<file path="src/rtl/alu_issue_ctrl.sv">
// alu_issue_ctrl: single-issue controller sequencing register reads, an external ALU and writeback.
module alu_issue_ctrl (
  input  logic        Clk,
  input  logic        Reset,
  input  logic        InstrValid,
  output logic        InstrReady,
  input  logic [15:0] Instr,
  output logic [31:0] AluA,
  output logic [31:0] AluB,
  output logic        AluAorL,
  output logic        AluSorU,
  output logic [2:0]  AluOpCode,
  input  logic [31:0] AluResult,
  input  logic        WrEn,
  input  logic [2:0]  WrAddr,
  input  logic [31:0] WrData,
  input  logic [2:0]  RdAddr,
  output logic [31:0] RdData,
  output logic        DoneValid,
  input  logic        DoneReady,
  output logic [2:0]  DoneRd,
  output logic [31:0] DoneData,
  output logic        Busy,
  output logic [15:0] OpCount
);
  typedef enum logic [1:0] {IDLE, READ, EXEC, DONE} state_t;
  state_t state, state_next;
  logic [31:0] regs [8];
  logic [2:0]  op, rd, ra, rb;
  logic        a_or_l, s_or_u, wb_pending, accept, ext_wr;
  logic        unused;
  assign unused = &Instr[1:0];
  always_comb begin
    accept     = state == IDLE && InstrValid;
    ext_wr     = state == IDLE && !InstrValid && WrEn && WrAddr != 3'd0;
    state_next = state == IDLE ? (InstrValid ? READ : IDLE) :
                 state == READ ? EXEC :
                 state == EXEC ? DONE :
                 (DoneReady ? IDLE : DONE);
    InstrReady = state == IDLE;
    Busy       = state != IDLE;
    DoneValid  = state == DONE;
    RdData     = regs[RdAddr];
  end
  always_ff @(posedge Clk)
    state <= Reset ? IDLE : state_next;
  // wb_pending marks the first DONE cycle so writeback and the count happen once per op
  always_ff @(posedge Clk) begin
    if (Reset) begin
      for (int i = 0; i < 8; i++) regs[i] <= '0;
      {op, rd, ra, rb, a_or_l, s_or_u, wb_pending} <= '0;
      {AluA, AluB, AluAorL, AluSorU, AluOpCode} <= '0;
      {DoneData, DoneRd, OpCount} <= '0;
    end else begin
      if (accept) {op, a_or_l, s_or_u, rd, ra, rb} <= Instr[15:2];
      if (state == READ) begin
        AluA      <= regs[ra];
        AluB      <= regs[rb];
        AluOpCode <= op;
        AluAorL   <= a_or_l;
        AluSorU   <= s_or_u;
      end
      if (state == EXEC) begin
        DoneData   <= AluResult;
        DoneRd     <= rd;
        wb_pending <= 1'b1;
      end
      if (state == DONE && wb_pending) begin
        wb_pending <= 1'b0;
        OpCount    <= OpCount + 16'd1;
        if (DoneRd != 3'd0) regs[DoneRd] <= DoneData;
      end
      if (ext_wr) regs[WrAddr] <= WrData;
    end
  end
endmodule

</file>
<file path="config.mk">
export PLATFORM = asap7
export DESIGN_NAME = alu_issue_ctrl
export DESIGN_NICKNAME = d
export VERILOG_FILES = /design/src/rtl/alu_issue_ctrl.sv
export SDC_FILE = /design/constraint.sdc
export NUM_CORES = 1
export LEC_CHECK = 0
export ABC_AREA = 1
export ABC_CLOCK_PERIOD_IN_PS = 1455
export BUFFER_PORTS_ARGS = -buffer_cell BUFx2_ASAP7_75t_R
export CAP_MARGIN = 30
export CORE_MARGIN = 0.5
export CORE_UTILIZATION = 30
export CORNER = WC
export DETAILED_ROUTE_END_ITERATION = 8
export PLACE_DENSITY = 0.59
export SLEW_MARGIN = 20
export SYNTH_ARGS = -nofsm -noshare
export SYNTH_HDL_FRONTEND = slang
export SYNTH_SLANG_ARGS = --single-unit
</file>
<file path="constraint.sdc">
# times in ps, capacitances in fF
create_clock -name Clk -period 1455 [get_ports Clk]
set_input_delay 291 -clock Clk [delete_from_list [all_inputs] [get_ports Clk]]
set_output_delay 291 -clock Clk [all_outputs]
set_load 0.5 [all_outputs]
</file>
======== After elaboration in Yosys (flattened, before gate mapping) ========
Memory sizes are Yosys's and may differ from the RTL's. A register that Yosys moved wholly into a read port is not among the register bits.
Index checks and enable logic that the tools add are counted.
storage, ports and cells
  bits in registers ....................... 73
  bits in writable memories ............... 256
  bits of input ports ..................... 91
  output and inout port bits .............. 155
  logic and storage cells ................. 52
  memories kept ........................... 1
memory list
  memory  depth  bits a word  rd ports  clocked after Yosys merged registers in  write ports  RTL line  source
  regs    8      32           3         2                                        8            28        logic [31:0] regs [8];
operators by class
  $add $sub $neg .......................... 1
  equal/unequal tests ..................... 3
  multiplexer cells ....................... 20
  reduce and logical (&&, ||, !) cells .... 13
operators by type and width
  operator                                                                count
  32-bit two-way mux                                                      2
  32-bit OR reduction                                                     2
  16-bit by 1-bit adder with 16-bit output (second input constant)        1
  1-bit two-way mux                                                       12
  2-bit two-way mux                                                       4
  3-bit two-way mux                                                       2
  3-bit nonzero test                                                      2
  1-bit logical AND                                                       5
  2-bit equality test (second input constant)                             2
  2-bit by 1-bit equality test with 1-bit output (second input constant)  1
  2-bit zero test                                                         1
  2-bit nonzero test                                                      1
  2-bit OR reduction                                                      1
  1-bit zero test                                                         1

======== Depth between registers and ports, before layout ========
Gate-level depths: netlist (run 1).
  word-level depth ........................ 9
  mapped depth ............................ 12
  mapped depth without buffers ............ 9

======== Worst setup path before layout (run 1) ========
No wires, ideal clock.
  path kind ............................... input to output
  start point ............................. in RdAddr[1]
  end point ............................... out RdData[10]
  arrival time ............................ 534.3 ps
  data required time ...................... 1164.0 ps
  slack ................................... 629.7 ps
  stages on the path ...................... 7
  path buffers ............................ 2
  path through ............................ BUFx2 > INVx1 > BUFx2 > AO21x1 > AO21x1 > AO21x1 > OAI21x1
on the way
  cells in the longest elaborated chain, start to end .. 1
RTL lines
  what               RTL line  source
  start, declared    17        input logic [2:0] RdAddr,
  memory 8 x 32 bit  -
  end, declared      18        output logic [31:0] RdData,
No other way between the ends.

======== Worst setup path in the final report (run 1) ========
  start point ............................. in RdAddr[0]
  end point ............................... out RdData[30]
The elaborated chain is that of the path after synthesis.

==> out/summary.txt, run 1 <==
STATUS
-------------------------------------------------------------------------------------------
Status                                                                         finished clean

SETUP PATH
-------------------------------------------------------------------------------------------
Top cell family by delay on the critical path                                  buffers and inverters
Biggest fanout along the worst timing path                                               48
Worst Path Buf+Inv                                                                        4
Kind of end point of the critical path                                           output pin
Signal arrival time at the worst endpoint                                            811 ps
Data required time at the worst endpoint                                            1164 ps
Slowest CP cell                                                                NOR2x1_ASAP7_75t_R
CP Cell Sequence                                                               BUFx3 -> INVx4 -> NOR2x1 -> BUFx6f -> AO32x1 -> AO21x1 -> BUFx2
Worst setup path class                                                               in2out
Slowest Stage Delay on Critical Path                                                 118 ps
Type of origin of the critical path                                              input port

YOSYS
-------------------------------------------------------------------------------------------
Fraction of the yosys area taken by sequential cells                                  32.1%
Number of warning messages in the yosys log                                               1
Unique masters post-synth                                                                25
Instance count of the mapped netlist                                                   2592
Yosys reg bits                                                                          361
Post-synth net total                                                                   2683
Area of the mapped netlist                                                          328 um2
Post-Syn Area per Cell                                                            0.127 um2

PLACED DESIGN
-------------------------------------------------------------------------------------------
GPL Wtd Cong                                                                          0.549
Detail Placement HPWL                                                               6.09 mm
Number of port buffers                                                                  243
Worst Setup Slack post-DPL                                                           366 ps
Number of placed instances with taps included                                          2947

GLOBAL ROUTE
-------------------------------------------------------------------------------------------
Wire length of the first global-routing pass                                        13.6 mm
Aggregate global-route resource usage                                                 9.57%
Grt total ovfl                                                                            0
Pin count of the biggest net entering global routing                                     83
Vias in the first global route                                                        21182

TIMING
-------------------------------------------------------------------------------------------
Final count of hold timing violations                                                     0
Final worst path period need                                                        1102 ps
Max-slew headroom at the worst pin                                                    20.9%
Final setup violation count                                                               0
Worst path setup slack after routing                                                 353 ps
Slew at the pin with the worst max-slew slack                                        253 ps
Pins Over Slew Limit                                                                      0
Maximum operating frequency                                                       0.908 GHz
Total Neg Setup Slack                                                                  0 ps
Largest clock skew in the final design                                              14.1 ps
RSZ-0062 raised after global routing                                                     no
Share of the cycle needed by the critical path after routing                          75.7%

DIE
-------------------------------------------------------------------------------------------
Row cnt                                                                                 122
Io pins                                                                                 246
Initial core utilization                                                              30.2%
Width of the chip                                                                   34.1 um
Floorplan die area                                                                 1160 um2
Die outline height                                                                  34.1 um
Core outline area                                                                  1090 um2

LAYOUT
-------------------------------------------------------------------------------------------
Commonest non-fill, non-tap cell in the layout                                 AO21x1_ASAP7_75t_R
Filler cells                                                                           5214
Non-filler instance count after layout                                                 2995
Count of nets after finishing                                                          2764
Highest-count cells in the layout ignoring fill and taps                       579 x AO21x1_ASAP7_75t_R, 370 x OAI21x1_ASAP7_75t_R, 355 x DFFHQNx1_ASAP7_75t_R
Synthesis-to-finish area growth                                                       7.08%
N_diodes                                                                                  0
Fraction of final layout cells with drive strength greater than 1                     19.3%
Final core utilization                                                                32.3%

MIN PATH
-------------------------------------------------------------------------------------------
Path type of the worst min-delay path                                               reg2reg

PWR
-------------------------------------------------------------------------------------------
Pwr Total                                                                          0.600 mW
P_leak                                                                              4430 nW
Net Sw Power                                                                       0.196 mW
Fraction of power consumed by the clock network                                       29.9%
Worst-case vdd ir drop                                                           0.000938 V
Sequential cell fraction of total power                                               43.0%
Total power per unit cell area                                                  1710 nW/um2
Comb pwr share                                                                        27.1%
Switching portion of total power                                                      32.7%
Internal power of the cells                                                        0.400 mW

CLOCK NETWORK
-------------------------------------------------------------------------------------------
Reg clk slew, reported paths                                                          24 ps
Post-cts repair resize count                                                              0
Number of hold buffers added after CTS                                                    0
Worst skew pair latency                                                              135 ps
Clock Path Buffers                                                                        3
Clock Sink Count                                                                        361
Cell chosen for the clock root                                                 BUFx8_ASAP7_75t_R
Number of buffers added for setup after CTS                                               0
H-tree depth reported by CTS                                                              1
TritonCTS clock tree                                                                   done
TritonCTS buffer count                                                                   22

DRT
-------------------------------------------------------------------------------------------
Residual DRC                                                                              0
Ratio of routed vias to standard cells                                                 8.11
Total via count after detailed routing                                                24304
Number of design-rule violations left by the first detailed-router iteration            465
Avg WL per Cell                                                                     3.14 um
Antenna Nets Post-Route                                                                   0
Number of optimization iterations in the first detailed-route pass                        4
Aggregate routed wire length                                                        9.42 mm

FLOW RUN
-------------------------------------------------------------------------------------------
Number of max-capacitance violations reported                                             0

[cells by family (layout without fill, tap and decap cells)]
group | Yosys count | count (layout) | synth area share (%)
AO/OA/AOI/OAI | 1262 | 1262 | 39.2
AND/OR/NAND/NOR | 532 | 532 | 19.9
flip-flops | 361 | 361 | 32.1
buffers and inverters | 437 | 534 | 8.80
[power groups by stage]
| stage | sequential (mW) | clock, mW | combinational [mW] |
|---|---|---|---|
| final | 0.258 | 0.179 | 0.163 |
| after global routing | 0.259 | 0.188 | 0.171 |
| after CTS | 0.258 | 0.181 | 0.162 |
| after floorplan | 0.261 | 0 | 0.133 |
| after global placement | 0.267 | 0 | 0.160 |
| after detailed placement | 0.266 | 0 | 0.162 |
[sequential cells by signal, summed over array words and instances, names as in the netlist, 2 cells and up]
signal     flops
state          2
ra             3
AluB          32
OpCount       16
rd             3
rb             3
AluA          32
AluOpCode      3
op             3
DoneRd         3
DoneData      32
regs         224
[worst paths after layout]
check | slack (ps) | startpoint | cells after the start | to
setup / recovery | 353 | RdAddr[0] | 7 | RdData[30]
hold / removal | 77 | regs[1][17] | 1 | regs[1][17]
setup reg to reg | 755 | state[1] | 9 | regs[4][12]
hold reg to reg | 77 | regs[1][17] | 1 | regs[1][17]
[per-layer routing]
layer	track usage [%]	routed length (um)	share of wire [%]
M4	2.86	952	10
M6	0	0	0
M2	24.3	4030	43
M5	0.857	104	1.1
M7	0	0	0
M3	18.5	4330	46
[synthesized netlist by cell type, drive strengths merged]
library cell	number	area, um2
OA211	3	0.350
AOI21	200	23.3
AND3	74	6.47
INV	191	8.44
OAI21	370	43.2
NOR2	27	2.54
AND4	1	0.102
OR3	65	5.69
NAND3	228	36.6
NAND2	127	12.9
OA21	109	11.1
AO32	1	0.117
DFFHQN	361	105
AO21	579	50.7
AND2	10	0.933
BUF	246	20.4
[layout make-up]
type / count / area, um2 / share of cell area (%)
Multi-Input combinational cell: 1794 / 194 / 55.2
Timing Repair Buffer: 303 / 25.5 / 7.27
Tap cell: 306 / 8.92 / 2.54
Clock buffer: 35 / 8.34 / 2.37
Inverter: 191 / 8.72 / 2.48
Sequential cell: 361 / 105 / 30.0
Clock inverter: 5 / 0.467 / 0.133
[stage by stage]
stage,cell area [um2],hold slack (ps)
after floorplan,328,74.4
after global placement,339,76.5
after detailed placement,340,77.6
after CTS,349,77.7
after global routing,351,78.7
final,351,76.8
[worst register-to-register path, stage delays in order, from the launching register on]
cell	delay (ps)
DFFHQNx1_ASAP7_75t_R	118
AND2x4_ASAP7_75t_R	54
NAND2x2_ASAP7_75t_R	38
INVx2_ASAP7_75t_R	34
NAND2x2_ASAP7_75t_R	39
OAI21x1_ASAP7_75t_R	38
NOR2x1_ASAP7_75t_R	102
BUFx5_ASAP7_75t_R	139
NAND3x1_ASAP7_75t_R	85
OAI21x1_ASAP7_75t_R	19
(Power assumes the default switching activity.)
==> run 2: changes to the inputs <==
ABC_CLOCK_PERIOD_IN_PS = 1040   (was 1455)
clock period = 1040 ps   (was 1455 ps; I/O delays follow)
==> run 2 against run 1 <==
Non-clock buffer count rose by 15. Die area did not move. Combinational power rose by 43%. Largest cell class unchanged. Sequential share of layout area fell by 0.30 points. Worst hold slack got worse by 0.28 ps. Final area rose by 1.0%.
==> out/summary.txt, run 2 (synthesis gave the netlist of run 1 again) <==
STATUS
-------------------------------------------------------------------------------------------
Status                                                                         finished clean

LAYOUT
-------------------------------------------------------------------------------------------
Register bank with the most flops                                                      regs
Synthesis-to-finish area growth                                                       8.16%
Fraction of final layout cells with drive strength greater than 1                     19.8%
Commonest non-fill, non-tap cell in the layout                                 AO21x1_ASAP7_75t_R
Non-filler instance count after layout                                                 3010
Flip-flop count of the largest register after layout                                    224
Count of nets after finishing                                                          2780
N_diodes                                                                                  0
Highest-count cells in the layout ignoring fill and taps                       579 x AO21x1_ASAP7_75t_R, 370 x OAI21x1_ASAP7_75t_R, 355 x DFFHQNx1_ASAP7_75t_R

DIE
-------------------------------------------------------------------------------------------
Floorplan die area                                                                 1160 um2
Core outline area                                                                  1090 um2
Die outline height                                                                  34.1 um
Initial core utilization                                                              30.2%
Row cnt                                                                                 122
Io pins                                                                                 246
Width of the chip                                                                   34.1 um

CLOCK NETWORK
-------------------------------------------------------------------------------------------
Worst skew pair latency                                                              136 ps
Cell chosen for the clock root                                                 BUFx8_ASAP7_75t_R
Number of buffers added for setup after CTS                                               0
TritonCTS buffer count                                                                   23
Clock Sink Count                                                                        361
Reg clk slew, reported paths                                                          23 ps
TritonCTS clock tree                                                                   done
H-tree depth reported by CTS                                                              1
Post-cts repair resize count                                                              0
Number of hold buffers added after CTS                                                    0
Clock Path Buffers                                                                        3

SETUP PATH
-------------------------------------------------------------------------------------------
R2R depth                                                                                 7
CP dominant cell by count                                                      AO21x1_ASAP7_75t_R
Type of origin of the critical path                                              input port
Slowest CP cell                                                                BUFx5_ASAP7_75t_R
Kind of end point of the critical path                                           output pin
Biggest fanout along the worst timing path                                               21
CP Cell Sequence                                                               BUFx2 -> INVx2 -> BUFx5 -> AO21x1 -> AO21x1 -> AO21x1 -> OAI21x1 -> BUFx2
Worst setup path class                                                               in2out
Slowest Stage Delay on Critical Path                                                  86 ps
Signal arrival time at the worst endpoint                                            618 ps
Data required time at the worst endpoint                                             832 ps

TIMING
-------------------------------------------------------------------------------------------
Total Neg Setup Slack                                                                  0 ps
Slew at the pin with the worst max-slew slack                                        254 ps
Pins Over Slew Limit                                                                      0
Max-slew headroom at the worst pin                                                    20.6%
Hold Slack                                                                          76.5 ps
Final worst path period need                                                         826 ps
Largest clock skew in the final design                                              13.5 ps
Share of the cycle needed by the critical path after routing                          79.4%
Final setup violation count                                                               0
RSZ-0062 raised after global routing                                                     no
Final count of hold timing violations                                                     0
Maximum operating frequency                                                        1.21 GHz

FLOW RUN
-------------------------------------------------------------------------------------------
Number of max-capacitance violations reported                                             0

DRT
-------------------------------------------------------------------------------------------
Number of design-rule violations left by the first detailed-router iteration            411
WL M2                                                                               4.00 mm
Length of routed M4 wiring                                                          1.04 mm
Aggregate routed wire length                                                        9.44 mm
Ratio of routed vias to standard cells                                                 8.24
Sum of M3 wire segment lengths after detailed routing                               4.24 mm
Avg WL per Cell                                                                     3.14 um
Uppermost layer routed                                                                   M5
Antenna Nets Post-Route                                                                   0
Residual DRC                                                                              0
Total via count after detailed routing                                                24811
Number of optimization iterations in the first detailed-route pass                        4

PLACED DESIGN
-------------------------------------------------------------------------------------------
Detail Placement HPWL                                                               6.12 mm
Number of port buffers                                                                  243
Number of placed instances with taps included                                          2957
GPL Wtd Cong                                                                          0.549

PWR
-------------------------------------------------------------------------------------------
Total power per unit cell area                                                  2420 nW/um2
P_leak                                                                              4510 nW
Worst-case vdd ir drop                                                            0.00126 V

GLOBAL ROUTE
-------------------------------------------------------------------------------------------
Vias in the first global route                                                        21161
Grt total ovfl                                                                            0
Wire length of the first global-routing pass                                        13.5 mm
Aggregate global-route resource usage                                                 9.55%
Pin count of the biggest net entering global routing                                     97

MIN PATH
-------------------------------------------------------------------------------------------
Number of cells on the worst hold path                                                    1
Path type of the worst min-delay path                                               reg2reg

## run 2: cell types whose count changed in the layout (fill, tap and decap cells not counted), sizes merged
cell,previous run,this run
BUF,338,352
CKINVDC,0,2
INV,196,195
## run 2: area by class of cell
| class | count | area (um2) |
|---|---|---|
| fill | 5228 | 732 |
| multi-input combinational | 1794 | 194 |
| sequential | 361 | 105 |
| timing repair buffer | 318 | 27.9 |
| clock buffer | 34 | 9.01 |
| tap | 306 | 8.92 |
| inverter | 191 | 8.72 |
| clock inverter | 6 | 0.933 |
## run 2: worst paths after layout
kind	from	to	slack, ps
setup / recovery	RdAddr[1]	RdData[10]	214
hold / removal	regs[1][18]	regs[1][18]	77
setup reg to reg	state[1]	regs[3][13]	351
hold reg to reg	regs[1][18]	regs[1][18]	77
## run 2: routing by layer
layer	GRT usage [%]	vias to the layer above
M4	2.77	150
M3	18.1	1513
M5	1.15	0
M6	0	0
M1	-	9182
M7	0	-
M2	24.6	13966
## run 2: through the flow
step	worst slack (ps)	cell area (um2)	total power, mW	utilization [%]
floorplan	381	328	0.549	-
global placement	208	340	0.596	31.3
detailed placement	203	342	0.599	31.4
CTS	221	352	0.857	32.4
global route	204	355	0.882	32.6
finish	214	355	0.858	32.6
## run 2: power breakdown
| group | total [mW] | switching, mW | internal (mW) |
|---|---|---|---|
| logic | 0.233 | 0.143 | 0.0868 |
| registers | 0.360 | 0.0130 | 0.346 |
| clock network | 0.266 | 0.121 | 0.144 |
## run 2: worst max-delay path: cells and delay by family
family | cells | cell delay (ps)
AOI/OAI and AO/OA | 4 | 133
buffers and inverters | 4 | 263
==> run 3: changes to the inputs <==
ABC_CLOCK_PERIOD_IN_PS = 768   (was 1040)
clock period = 768 ps   (was 1040 ps; I/O delays follow)
==> run 3 against run 2 <==
Count of clock-buffer cells in the layout shrank 1. Worst setup slack lost 110 ps. Power grew 33%. Non-clock buffer count grew 1. Critical endpoint is now RdData[20]. Highest routed layer unchanged.
==> out/summary.txt, run 3 (synthesis gave the netlist of run 1 again) <==
DRT
-------------------------------------------------------------------------------------------
Avg WL per Cell                                                                     3.13 um
Sum of M3 wire segment lengths after detailed routing                               4.28 mm
Residual DRC                                                                              0
Total via count after detailed routing                                                24685
Antenna Nets Post-Route                                                                   0
Number of design-rule violations left by the first detailed-router iteration            489
Length of routed M4 wiring                                                          1.03 mm
WL M2                                                                               3.99 mm
Number of optimization iterations in the first detailed-route pass                        4
Ratio of routed vias to standard cells                                                 8.20
Aggregate routed wire length                                                        9.42 mm

SETUP PATH
-------------------------------------------------------------------------------------------
Critical Path Start                                                               RdAddr[1]
Data required time at the worst endpoint                                             614 ps
Kind of end point of the critical path                                           output pin
Type of origin of the critical path                                              input port
Signal arrival time at the worst endpoint                                            509 ps
Reg-to-reg critical path startpoint                                                state[1]
Biggest fanout along the worst timing path                                               37
Worst setup path class                                                               in2out

PWR
-------------------------------------------------------------------------------------------
Net Sw Power                                                                       0.374 mW
Switching portion of total power                                                      32.8%
Sequential cell fraction of total power                                               42.5%
Internal power of the cells                                                        0.763 mW
Comb pwr share                                                                        27.4%
P_leak                                                                              4450 nW
Total power per unit cell area                                                  3240 nW/um2
Worst-case vdd ir drop                                                            0.00180 V
Fraction of power consumed by the clock network                                       30.2%

TIMING
-------------------------------------------------------------------------------------------
Total Neg Setup Slack                                                                  0 ps
Max-slew headroom at the worst pin                                                    27.4%
Largest clock skew in the final design                                              13.2 ps
Slew at the pin with the worst max-slew slack                                        232 ps
Final worst path period need                                                         662 ps
Maximum operating frequency                                                        1.51 GHz
Share of the cycle needed by the critical path after routing                          86.2%
Final count of hold timing violations                                                     0
Pins Over Slew Limit                                                                      0
Final setup violation count                                                               0
RSZ-0062 raised after global routing                                                     no

DIE
-------------------------------------------------------------------------------------------
Initial core utilization                                                              30.2%
Die outline height                                                                  34.1 um
Core outline area                                                                  1090 um2
Width of the chip                                                                   34.1 um
Io pins                                                                                 246
Floorplan die area                                                                 1160 um2
Row cnt                                                                                 122

GLOBAL ROUTE
-------------------------------------------------------------------------------------------
Layer carrying the most global-route usage                                               M2
Pin count of the biggest net entering global routing                                     82
M4 Use GR                                                                             2.77%
Vias in the first global route                                                        21518
Global routing M3 resource utilization                                                18.2%
M2 routing resource usage after global routing                                        25.0%
Grt total ovfl                                                                            0
Wire length of the first global-routing pass                                        13.7 mm
Aggregate global-route resource usage                                                 9.62%

CLOCK NETWORK
-------------------------------------------------------------------------------------------
Clock Sink Count                                                                        361
Clock Path Buffers                                                                        3
Cell chosen for the clock root                                                 BUFx8_ASAP7_75t_R
Post-cts repair resize count                                                              0
TritonCTS clock tree                                                                   done
Reg clk slew, reported paths                                                          26 ps
Worst skew pair latency                                                              136 ps
Number of buffers added for setup after CTS                                               0
H-tree depth reported by CTS                                                              1
TritonCTS buffer count                                                                   23
Number of hold buffers added after CTS                                                    0

PLACED DESIGN
-------------------------------------------------------------------------------------------
Number of placed instances with taps included                                          2966
Detail Placement HPWL                                                               6.09 mm
Number of port buffers                                                                  243
GPL Wtd Cong                                                                          0.558

STATUS
-------------------------------------------------------------------------------------------
Status                                                                         finished clean

LAYOUT
-------------------------------------------------------------------------------------------
N_diodes                                                                                  0
Highest-count cells in the layout ignoring fill and taps                       579 x AO21x1_ASAP7_75t_R, 370 x OAI21x1_ASAP7_75t_R, 355 x DFFHQNx1_ASAP7_75t_R
Commonest non-fill, non-tap cell in the layout                                 AO21x1_ASAP7_75t_R
Count of nets after finishing                                                          2781
Final core utilization                                                                32.4%
Non-filler instance count after layout                                                 3009
Fraction of final layout cells with drive strength greater than 1                     19.8%
Filler cells                                                                           5130
Flip-flop count of the largest register after layout                                    224
Register bank with the most flops                                                      regs
Synthesis-to-finish area growth                                                       7.43%

MIN PATH
-------------------------------------------------------------------------------------------
Startpoint of the most critical hold path                                          Instr[7]
Path type of the worst min-delay path                                                in2reg

FLOW RUN
-------------------------------------------------------------------------------------------
Number of max-capacitance violations reported                                             0

[run 3: path summary, 6_finish.rpt]
kind,endpoint,slack [ps],cells past startpoint
setup / recovery,RdData[20],106,8
hold / removal,ra[2],51,2
setup reg to reg,regs[1][7],175,9
hold reg to reg,regs[1][0],77,1
[run 3: critical path: stages]
cell and delay, ps:
BUFx2_ASAP7_75t_R 58, INVx2_ASAP7_75t_R 26, BUFx5_ASAP7_75t_R 71, AO21x1_ASAP7_75t_R 47, AO21x1_ASAP7_75t_R 33, AO21x1_ASAP7_75t_R 37, OAI21x1_ASAP7_75t_R 22, BUFx2_ASAP7_75t_R 43
[run 3: power groups by stage]
stage,sequential (mW),combinational [mW],clock (mW)
2_1_floorplan,0.493,0.249,0
5_1_grt,0.486,0.327,0.359
3_3_place_gp,0.499,0.309,0
3_5_place_dp,0.500,0.310,0
6_report,0.485,0.312,0.344
4_1_cts,0.485,0.310,0.346
[run 3: cell type report]
type / instances / area (um2) / area share (%)
clock buffer: 33 / 8.37 / 2.37
inverter: 191 / 8.72 / 2.47
sequential: 361 / 105 / 29.9
multi-input combinational: 1794 / 194 / 55.0
tap: 306 / 8.92 / 2.53
timing repair buffer: 319 / 26.6 / 7.55
clock inverter: 5 / 0.481 / 0.137
[run 3: stage by stage]
step / cell area [um2] / hold slack, ps / power [mW] / setup WS [ps]
after floorplan: 328 / 74.4 / 0.742 / 218
after global placement: 342 / 76.8 / 0.808 / 107
after detailed placement: 342 / 77.1 / 0.809 / 107
after CTS: 351 / 46.0 / 1.14 / 106
after global routing: 352 / 43.0 / 1.17 / 93.7
final: 352 / 51.1 / 1.14 / 106
[run 3: routing by layer]
| layer | up-vias | part of all wire (%) |
|---|---|---|
| M1 | 9182 | - |
| M2 | 13858 | 42 |
| M3 | 1503 | 45 |
| M4 | 142 | 11 |
| M5 | 0 | 1.2 |
| M6 | 0 | 0 |
| M7 | - | 0 |
